==> config.mk <==
export PLATFORM = asap7
export DESIGN_NAME = mem_ctrl
export DESIGN_NICKNAME = d
export VERILOG_FILES = /design/src/rtl/mem_ctrl.sv
export SDC_FILE = /design/constraint.sdc
export NUM_CORES = 1
export LEC_CHECK = 0
export BUFFER_PORTS_ARGS = -buffer_cell BUFx2_ASAP7_75t_R
export CORE_MARGIN = 2
export CORE_UTILIZATION = 59
export CORNER = BC
export DETAILED_ROUTE_END_ITERATION = 7
export PLACE_DENSITY = 0.88
export SYNTH_ARGS = -nofsm -noshare
export SYNTH_HDL_FRONTEND = slang
export SYNTH_SLANG_ARGS = --single-unit
==> constraint.sdc <==
# times in ps, capacitances in fF
create_clock -name clk -period 530 [get_ports clk]
set_input_delay 26.5 -clock clk [delete_from_list [all_inputs] [get_ports clk]]
set_output_delay 26.5 -clock clk [all_outputs]
set_load 2 [all_outputs]
==> src/rtl/mem_ctrl.sv <==
// Handshaked load/store controller driving a big-endian byte-lane SRAM port with fixed wait states.
// One request in flight; misaligned or illegal-width requests are answered with an error.
module mem_ctrl #(
    parameter int unsigned ADDR_W      = 32,
    parameter int unsigned DATA_W      = 32,
    parameter int unsigned WAIT_CYCLES = 1
) (
    input  logic                  clk,
    input  logic                  rst,
    input  logic                  req_valid,
    output logic                  req_ready,
    input  logic                  req_we,
    input  logic [ADDR_W-1:0]     req_addr,
    input  logic [3:0]            req_width,
    input  logic                  req_signed,
    input  logic [DATA_W-1:0]     req_data,
    output logic                  resp_valid,
    input  logic                  resp_ready,
    output logic [DATA_W-1:0]     resp_data,
    output logic                  resp_err,
    output logic                  sram_ce,
    output logic                  sram_we,
    output logic [ADDR_W-1:0]     sram_addr,
    output logic [DATA_W/8-1:0]   sram_sel,
    output logic [DATA_W-1:0]     sram_data_o,
    input  logic [DATA_W-1:0]     sram_data_i
);

    localparam int unsigned LANES = DATA_W / 8;
    localparam int unsigned OFF_W = $clog2(LANES);

    typedef enum logic [1:0] {StIdle, StAccess, StResp} state_e;

    state_e              state_q, state_d;
    logic [3:0]          cnt_q, cnt_d;
    logic                we_q;
    logic [ADDR_W-1:0]   addr_q;
    logic [3:0]          width_q;
    logic                signed_q;
    logic [DATA_W-1:0]   wdata_q;
    logic [DATA_W-1:0]   resp_data_q, resp_data_d;
    logic                resp_err_q, resp_err_d;
    logic                capture;

    logic                width_ok;
    logic                align_ok;
    logic                req_legal;
    logic [LANES-1:0]    sel;
    logic [DATA_W-1:0]   wdata_rep;
    logic [DATA_W-1:0]   load_val;
    logic                sign_bit;
    logic                in_access;

    // Legality check on the live request inputs.
    always_comb begin
        width_ok  = ((req_width == 4'd1) || (req_width == 4'd2) ||
                     (req_width == 4'd4) || (req_width == 4'd8)) &&
                    (32'(req_width) <= LANES);
        align_ok  = (req_addr[3:0] & (req_width - 4'd1)) == 4'd0;
        req_legal = width_ok && align_ok;
    end

    // Lane select, store replication and load extraction from the registered request.
    always_comb begin
        int unsigned k;
        int unsigned w;
        k         = 32'(addr_q[OFF_W-1:0]);
        w         = 32'(width_q);
        sel       = '0;
        wdata_rep = '0;
        load_val  = '0;
        sign_bit  = sram_data_i[DATA_W-1-8*k];
        for (int unsigned j = 0; j < LANES; j++) begin
            if ((j >= k) && (j < k + w)) begin
                sel[LANES-1-j] = 1'b1;
            end
            // Offset j carries field byte (w-1 - j mod w), counting from the LSB.
            wdata_rep[DATA_W-1-8*j -: 8] =
                wdata_q[8*(((w - 1) - (j & (w - 1))) & (LANES - 1)) +: 8];
        end
        for (int unsigned i = 0; i < LANES; i++) begin
            if (i < w) begin
                load_val[8*i +: 8] = sram_data_i[DATA_W-1-8*((k + w - 1 - i) & (LANES - 1)) -: 8];
            end else begin
                load_val[8*i +: 8] = {8{signed_q & sign_bit}};
            end
        end
    end

    always_comb begin
        state_d     = state_q;
        cnt_d       = cnt_q;
        resp_data_d = resp_data_q;
        resp_err_d  = resp_err_q;
        capture     = 1'b0;
        case (state_q)
            StIdle: begin
                if (req_valid) begin
                    capture     = 1'b1;
                    resp_data_d = '0;
                    if (req_legal) begin
                        state_d    = StAccess;
                        cnt_d      = 4'(WAIT_CYCLES - 1);
                        resp_err_d = 1'b0;
                    end else begin
                        state_d    = StResp;
                        resp_err_d = 1'b1;
                    end
                end
            end
            StAccess: begin
                if (cnt_q == 4'd0) begin
                    state_d     = StResp;
                    resp_data_d = we_q ? '0 : load_val;
                end else begin
                    cnt_d = cnt_q - 4'd1;
                end
            end
            StResp: begin
                if (resp_ready) begin
                    state_d = StIdle;
                end
            end
            default: state_d = StIdle;
        endcase
    end

    always_ff @(posedge clk) begin
        if (rst) begin
            state_q     <= StIdle;
            cnt_q       <= '0;
            we_q        <= 1'b0;
            addr_q      <= '0;
            width_q     <= '0;
            signed_q    <= 1'b0;
            wdata_q     <= '0;
            resp_data_q <= '0;
            resp_err_q  <= 1'b0;
        end else begin
            state_q     <= state_d;
            cnt_q       <= cnt_d;
            resp_data_q <= resp_data_d;
            resp_err_q  <= resp_err_d;
            if (capture) begin
                we_q     <= req_we;
                addr_q   <= req_addr;
                width_q  <= req_width;
                signed_q <= req_signed;
                wdata_q  <= req_data;
            end
        end
    end

    always_comb begin
        in_access   = (state_q == StAccess);
        req_ready   = (state_q == StIdle);
        resp_valid  = (state_q == StResp);
        resp_data   = resp_valid ? resp_data_q : '0;
        resp_err    = resp_valid & resp_err_q;
        sram_ce     = in_access;
        sram_we     = in_access & we_q;
        sram_addr   = in_access ? addr_q : '0;
        sram_sel    = in_access ? sel : '0;
        sram_data_o = (in_access && we_q) ? wdata_rep : '0;
    end

endmodule

Word level (Yosys, flattened, before mapping)
Cells that the tools add are included.

Logic and storage cells: 108. Output and inout bits: 105. Bits in registers: 109. Input bits: 106.

Multiplexer cells: 30. Shifts and indexed selects: 8. Equality and inequality tests: 11. Bitwise operators: 4. Magnitude comparators: 13. Add/subtract/negate cells: 16. Reductions and logical operators: 17.

Operators by type and width (number): 32-bit 2-to-1 mux (6); 39-bit by 33-bit variable part select with 8-bit output (4); 32-bit by 6-bit variable part select with 8-bit output (4); 32-bit case mux with 2 select lines (1); 32-bit by 6-bit less-than comparator with 1-bit output, second input constant (1); 8-bit 2-to-1 mux (4); 5-bit by 5-bit subtractor with 6-bit output, first input constant (5); 4-bit 2-to-1 mux (4); 1-bit by 5-bit less-than comparator with 1-bit output, first input constant (2); 2-bit by 5-bit less-than comparator with 1-bit output, first input constant (2); 4-bit logical NOT (2); 1-bit by 4-bit less-than comparator with 1-bit output, first input constant (2); 2-bit by 4-bit less-than comparator with 1-bit output, first input constant (2); 1-bit 2-to-1 mux (8); 2-bit 2-to-1 mux (4); 4-bit case mux with 2 select lines (1); 2-bit by 1-bit subtractor with 2-bit output, second input constant (4); 4-bit by 1-bit subtractor with 4-bit output, second input constant (2); 1-bit logical AND (6); 2-bit by 1-bit != test with 1-bit output, second input constant (3); 2-bit case mux with 3 select lines (1); 3-bit AND reduction (2); 2-bit by 4-bit adder with 5-bit output (1); 1-bit binary-select mux with 5-bit select (1); 20 further kinds (27).

Longest topological paths before layout
Gate-level depths: netlist of run 1.

Depth in word-level cells: 9. Gate-level depth with buffers: 8. Mapped depth without buffers: 6.

Least setup slack after synthesis of run 1
No wires, ideal clock.

Path kind: register to output. Start: reg width_q[0]. End: out sram_data_o[22]. Setup slack: 314.0 ps. Buffers on the path: 2. Data required time: 503.5 ps. Stages on the path, launching flop included: 8. Arrival time: 189.5 ps. Cell sequence: DFFHQNx1 > BUFx2 > INVx1 > NAND2x1 > NAND2x1 > BUFx2 > NAND2x1 > OA211x2.

Longest elaborated chain between the ends: 4.

RTL lines: start, declared (RTL line 38) `logic [3:0] width_q;`; start signal, assigned (RTL line 147) `width_q <= req_width;`; 2-bit by 1-bit subtractor with 2-bit output (2 in a row) (RTL line 79) `wdata_q[8*(((w - 1) - (j & (w - 1))) & (LANES - 1)) +: 8];`; 32-bit by 6-bit variable part select with 8-bit output (RTL line 79); 32-bit 2-to-1 mux (RTL line 164) `sram_data_o = (in_access && we_q) ? wdata_rep : '0;`; end, declared (RTL line 25) `output logic [DATA_W-1:0] sram_data_o,`.

Every way passes these cells.

Worst setup path after layout of run 1
Start: reg state_q[1]. End: out sram_data_o[22].

Longest elaborated chain between the ends: 3.

RTL lines: start, declared (RTL line 34) `state_e state_q, state_d;`; start signal, assigned (RTL line 130) `state_q <= StIdle;`; start signal, assigned (RTL line 140) `state_q <= state_d;`; 2-bit by 1-bit equality test with 1-bit output (RTL line 155) `in_access = (state_q == StAccess);`; 1-bit logical AND (RTL line 164); 32-bit 2-to-1 mux (RTL line 164).

Every way passes these cells.

==> results of run 1 <==
## worst paths after layout
check / startpoint / to / slack (ps) / depth (start not counted)
hold reg to reg: cnt_q[3] / cnt_q[3] / 42 / 2
setup / recovery: state_q[1] / sram_data_o[22] / 148 / 5
setup reg to reg: width_q[1] / resp_data_q[27] / 212 / 5
hold / removal: req_addr[11] / addr_q[11] / 5 / 3
## placed cells by master, fill, tap and decap left out, types with 2 or more instances in the layout
cell	n
XOR2x2	2
AO21x1	24
INVx1	63
OAI21x1	4
AOI21x1	10
AND2x2	40
OA211x2	113
AND4x1	12
OAI22x1	8
OA21x2	37
XNOR2x2	4
OR2x2	24
BUFx4	9
NOR2x1	71
DFFHQNx1	109
AND3x1	32
INVx2	2
BUFx3	7
AOI22x1	4
AO221x1	17
AOI211x1	13
OR3x1	99
NAND2x1	86
AND5x1	11
BUFx2	262
OR4x1	3
## Yosys cell counts, types with 2 or more instances
cell type / instances
OA21x2: 37
AOI21x1: 10
AND5x1: 11
OAI22x1: 8
AOI22x1: 4
NOR2x1: 71
DFFHQNx1: 109
BUFx2: 67
XOR2x2: 2
OAI21x1: 4
NAND2x1: 86
INVx2: 2
XNOR2x2: 4
OR2x2: 24
OR4x1: 3
AO21x1: 24
BUFx3: 11
AO221x1: 17
AND4x1: 12
AND2x2: 40
OR3x1: 99
INVx1: 63
AOI211x1: 13
OA211x2: 113
AND3x1: 32
## sequential cells by signal (all words and copies together) (netlist names)
register	cells
addr_q	32
resp_data_q	32
wdata_q	32
cnt_q	4
width_q	4
state_q	2
resp_err_q	1
signed_q	1
we_q	1
## per-stage QoR
| stage | cells | area, um2 | setup WS [ps] | utilization |
|---|---|---|---|---|
| 2_1_floorplan | 876 | 103.8 | 314.0 | - |
| 3_3_place_gp | 1110 | 116.6 | 213.5 | 0.6831 |
| 3_5_place_dp | 1110 | 116.6 | 210.3 | 0.6831 |
| 4_1_cts | 1177 | 122.4 | 151.9 | 0.7166 |
| 5_1_grt | 1177 | 122.4 | 135.5 | 0.7166 |
| 6_report | 1177 | 122.4 | 147.8 | 0.7166 |
## final cells by class
| type | instances | area, um2 | share of cell area |
|---|---|---|---|
| inverters | 65 | 2.872 | 0.02347 |
| clock buffers | 12 | 1.341 | 0.01096 |
| repair buffers | 269 | 19.79 | 0.1617 |
| well taps | 96 | 2.799 | 0.02288 |
| clock inverters | 4 | 0.6707 | 0.005481 |
| multi-input cells | 622 | 63.12 | 0.5158 |
| flip-flops and latches | 109 | 31.78 | 0.2597 |
## logic make-up (layout without fill, tap and decap cells)
logic type               after synthesis  in the layout
buffers and inverters                145            350
adder cells (fa/ha/maj)                1              1
AND/OR/NAND/NOR                      381            381
AO/OA/AOI/OAI                        234            234
XOR/XNOR                               6              6
flip-flops                           109            109
## tightest hold or removal path, stage by stage
cell and delay [ps]:
BUFx2 11, BUFx2 12, OA211x2 21
## repair_timing
item / in CTS / in global routing
hold endpoints to repair: 52 / 0
setup buffers: 0 / 0
hold buffers: 51 / 0
endpoints found under the setup margin: 0 / 0
## power breakdown
| group | internal [mW] | switching [mW] |
|---|---|---|
| clock | 0.0682 | 0.115 |
| sequential | 0.337 | 0.0251 |
| combinational | 0.142 | 0.147 |
| total | 0.547 | 0.287 |
## metal layers
metal | vias up | part of all wire | global-route usage | wire (um)
M7 | - | 0 | 0 | 0
M6 | 0 | 0 | 0 | 0
M5 | 4 | 0.039 | 0.03052 | 113
M4 | 127 | 0.18 | 0.06482 | 517
M3 | 853 | 0.47 | 0.2179 | 1354
M2 | 4786 | 0.31 | 0.2352 | 912
M1 | 3495 | - | - | -
==> results.md, run 1 <==
- Outcome: finished clean
- Seq/Total Area, Yosys: 0.3064
- Io pins: 211
- Core ar.: approximately 170 um2
- Vias per cell: 7.872
- Final Hold Slack: about 4.8 ps
- Max_cap viols: 0
- Post-synthesis adder-cell area fraction: 0.001265
- Top post-synthesis cells by area: DFFHQNx1 31%, OA211x2 13%, OR3x1 8.3%, NAND2x1 7.3%, NOR2x1 6.0%
- IO buf count: 210
- Clk Tree Root Cell: BUFx4
- Worst VDD drop: 2.350 mV
- Die height: 17.26 um
- Yosys warning total: 1
- Final period util: 0.7211
- # diodes: 0
- Max incr delay on CP: 69 ps
- Die Wd: 17.26 um
- Setup crit end kind: output port
- Relative slew slack: 0.4778
- H-tree Lvls: 3
- Static leakage: between 70 and 80 nW
- CTS Buffer Depth: 2
- CP Max Fanout: 25
- Critical Path Slowest Stage Cell: DFFHQNx1
- Max Fclk: 2616 MHz
- CTS Sinks: 109
- WL final: 2.898 mm
- Number of clock buffers inserted by TritonCTS: 9
- Fin. Hold Viols: 0
- Hpwl dp: 2.074 mm
- Top cell type's share of synthesized area: 0.3064
- Worst path arrival time: 356 ps
- FILL cells: between 900 and 1000
- Starting Density: 0.6076
- Cell row count: 48
- Xor/xnor share of the synthesized area: 0.009275
- Final GP Congestion: 0.6034
- Synth Instances: 876
- Top_reg_cell synth: DFFHQNx1
- Cts repair resizes: 0
- P&R area growth vs syn: 17.95%
- Crit path kind: reg2out
- Slew @ Worst Pin: 167.1 ps
- CP delay by family, top: buffers and inverters
- Total GRT Usage: 0.1122
- Fin crit period: 382.2 ps
- Synthesized flop and latch total: around 110
- Number of routed nets with antenna violations: 0
- Distinct cells, synth: 35
- Worst Path Required: a little over 500 ps
- Largest family of logic cells by synthesized area: simple AND/OR/NAND/NOR gates
- Router iterations before antenna repair: 4
- DR DRC count: 0
- Compound-Gate Fraction of Synth Area: 0.2687
- Vias in the first global route: 8302
- Number of DRC markers in iteration 0: 335
- Async set-reset flop share out of synthesis: 0
- Net Count, Synth: 982
- Final setup violation count: 0
- Worst-Skew Late Latency: 50 ps
- Post-Syn Area per Cell: 0.1184 um2
- Simple-gate share of the synthesized area: 0.3279
- First-pass GRT wire length: 4.413 mm
- Worst Hold Class: in2reg
- Share of cells above drive strength 1: 0.4736
- Worst-path cell chain: INVx2 -> OR3x1 -> INVx1 -> OA211x2 -> BUFx2
- WL/cell: about 2.5 um
- CP startpoint kind: flip-flop
- Total power: 833.9 uW
- Via count: 9265
- RSZ-0062 raised after global routing: false
- Dominant cell type by area after synthesis: DFFHQNx1
- Mapped cell area: 103.8 um2
- CTS tree: done
- Power density cells: 6815 mW/mm2
- Gr ovfl total: 0
- Number of buffers and inverters on the critical path: 3
- Worst-path clk slew: 25 ps
- Layout Skew: 3.398 ps
- Final Slew Violations: 0
- Final Net Count: between 1000 and 1500
- Largest net degree at the start of global routing: 76
- Setup TNS: 0 ps
- Total Die Area: 297.9 um2
Note: power is estimated with default switching activity, not from simulation.
==> run 2: changes to the inputs <==
Settings changed: CORE_UTILIZATION 59 to 50, PLACE_DENSITY 0.88 to 0.8.
Clock period 530 ps to 310 ps, I/O delays scaled along.
==> results.md, run 2 (synthesis gave the netlist of run 1 again) <==
- Clk Tree Root Cell: BUFx4
- # Post-CTS Setup Buffers: 0 (unchanged)
- Hold worst-path end: addr_q[14]
- CP Max Fanout: 22 (-12%)
- Router iterations before antenna repair: 4 (unchanged)
- Final Hold Slack: 2.936 ps (-1.833 ps)
- Die height: 18.40 um (+6.6%)
- P&R area growth vs syn: 24.63%
- Starting Density: 0.5164 (-0.09118)
- Sw Share: 0.3494 (+0.005343)
- Most frequent cells in the layout: 333 x BUFx2, 113 x OA211x2, 109 x DFFHQNx1
- Biggest regs: addr_q: 32 flops, resp_data_q: 32 flops, wdata_q: 32 flops
- CP startpoint kind: flip-flop
- Slew @ Worst Pin: 197.9 ps (+30.83 ps)
- Outcome: finished clean
- WL/cell: 2.420 um (-1.7%)
- Via count: 9553 (+3.1%)
- Worst VDD drop: 4.021 mV (+71%)
- CTS Buffer Depth: 2 (unchanged)
- Worst hold start: req_addr[14]
- Register Area: 31.78 um2 (unchanged)
- Worst path arrival time: 283 ps (-73 ps)
- First-pass GRT wire length: 4.592 mm (+4.1%)
- Final setup violation count: 0 (unchanged)
- Worst-Skew Late Latency: 54 ps (+4 ps)
- Final Net Count: 1263 (+6.9%)
- Clk pwr share: 0.240 (+0.021)
- Worst Hold Class: in2reg
- CTS tree: done
- Vias per cell: 7.546 (-4.1%)
- Sequential share of power: 0.410 (-0.024)
- Largest net degree at the start of global routing: 115 (+51%)
- Vias in the first global route: 8811 (+6.1%)
- Internal power: 976.7 uW (+79%)
- # diodes: 0 (unchanged)
- Layout Skew: 6.847 ps (+3.449 ps)
- Max_cap viols: 0 (unchanged)
- Worst R2R Setup Slack: 58 ps (-154 ps)
- IO buf count: 210 (unchanged)
- Worst Path Required: 295 ps (-209 ps)
- Number of clock buffers inserted by TritonCTS: 9 (unchanged)
- DR DRC count: 0 (unchanged)
- Crit path kind: reg2out
- Static leakage: 84.28 nW (+5.9%)
- Total Die Area: 338.7 um2 (+14%)
- Area of the multi-input gates: 63.18 um2 (about the same)
- Io pins: 211 (unchanged)
- WL final: 3.064 mm (+5.7%)
- Die Wd: 18.40 um (+6.6%)
- Setup TNS: 0 ps (unchanged)
- Final Slew Violations: 0 (unchanged)
- Fin crit period: between 200 and 300 ps
- Gr ovfl total: 0 (unchanged)
- Hpwl dp: 2.127 mm (+2.5%)
- Core ar.: 200.9 um2 (+18%)
- Max Fclk: between 3000 and 4000 MHz
- Setup crit end kind: output port
- Relative slew slack: 0.3815 (-0.09634)
- R2R depth: 6 (+1)
- FILL cells: 1016 (+12%)
- Fin. Hold Viols: 0 (unchanged)
- Final period util: 0.9620
- Cell row count: 52 (+8.3%)
- NetSw: 524.6 uW (+83%)
- RR Startpoint: addr_q[1]
- Worst-path clk slew: 29 ps (+4 ps)
- H-tree Lvls: 3 (unchanged)
- Power density cells: 11610 mW/mm2 (+70%)
- CTS Sinks: 109 (unchanged)
- RSZ-0062 raised after global routing: false
- Commonest non-fill, non-tap cell in the layout: BUFx2
- Share of cells above drive strength 1: 0.5112 (+0.03755)
- Number of routed nets with antenna violations: 0 (unchanged)
- Final GP Congestion: 0.5853 (-3.0%)
- Gate power share: 0.350 (+0.003)
- Hold path depth: 4 (+1)
- Total GRT Usage: 0.1031 (-0.009114)
- Number of DRC markers in iteration 0: 281 (-16%)
- RR Endpoint: resp_data_q[16]
## run 2: changes by cell type in the layout (fill, tap and decap cells not counted)
cell,change
BUFx2,+71
BUFx3,+8
INVx6,+2
BUFx12,-1
BUFx24,+1
BUFx4f,-1
BUFx6f,+1
CKINVDCx6p67,-1
CKINVDCx8,+1
CKINVDCx9p33,+1
INVx3,-1
NAND2x1,-1
NAND2x2,+1
## run 2: area by class of cell
| cell class | count | share of cell area |
|---|---|---|
| timing repair buffer | 350 | 0.2001 |
| clock inverter | 6 | 0.009358 |
| multi-input combinational | 622 | 0.4886 |
| sequential | 109 | 0.2458 |
| inverter | 65 | 0.02221 |
| tap | 104 | 0.02345 |
| clock buffer | 10 | 0.01049 |
## run 2: worst max path at each step
stage | to | startpoint
finish | sram_data_o[21] | width_q[1]
global route | sram_data_o[21] | width_q[1]
CTS | sram_data_o[23] | width_q[1]
detailed placement | sram_data_o[23] | width_q[1]
global placement | sram_data_o[22] | width_q[1]
floorplan | resp_data_q[6] | cnt_q[0]
## run 2: timing repair
| action | 4_1_cts | 5_1_grt |
|---|---|---|
| setup endpoints to repair | 0 | 8 |
| hold buffers | 123 | 0 |
| gates resized for setup | 0 | 1 |
| endpoints found under the hold margin | 73 | 0 |
## run 2: worst max-delay path, stage by stage, from the launching register on
cell and delay [ps]:
DFFHQNx1 60, BUFx3 36, NAND2x1 38, NAND2x2 34, NAND2x1 9, OA211x2 27, BUFx2 17
## run 2: per-stage QoR
stage / instances / utilization / power, mW / setup slack, ps / instance area (um2)
5_1_grt: 1266 / 0.6436 / 1.533 / 2.394 / 129.3
6_report: 1266 / 0.6436 / 1.501 / 11.78 / 129.3
2_1_floorplan: 876 / - / 1.051 / 101.2 / 103.8
3_5_place_dp: 1127 / 0.5859 / 1.113 / 64.77 / 117.7
3_3_place_gp: 1127 / 0.5859 / 1.109 / 68.52 / 117.7
4_1_cts: 1266 / 0.6433 / 1.487 / 4.813 / 129.3
## run 2: routing by layer
layer / routed length [um] / vias up / track usage
M1: - / 3657 / -
M2: 987 / 5008 / 0.2038
M3: 1453 / 772 / 0.2084
M4: 503 / 116 / 0.06284
M5: 119 / 0 / 0.02867
M6: 0 / 0 / 0
M7: 0 / - / 0
## run 2: power by group through the flow
stage                     sequential, mW  clock, mW  combinational, mW
final                              0.615      0.361              0.525
after CTS                          0.614      0.359              0.513
after detailed placement           0.634          0              0.478
after floorplan                    0.623          0              0.428
after global placement             0.634          0              0.476
after global routing               0.617      0.374              0.541
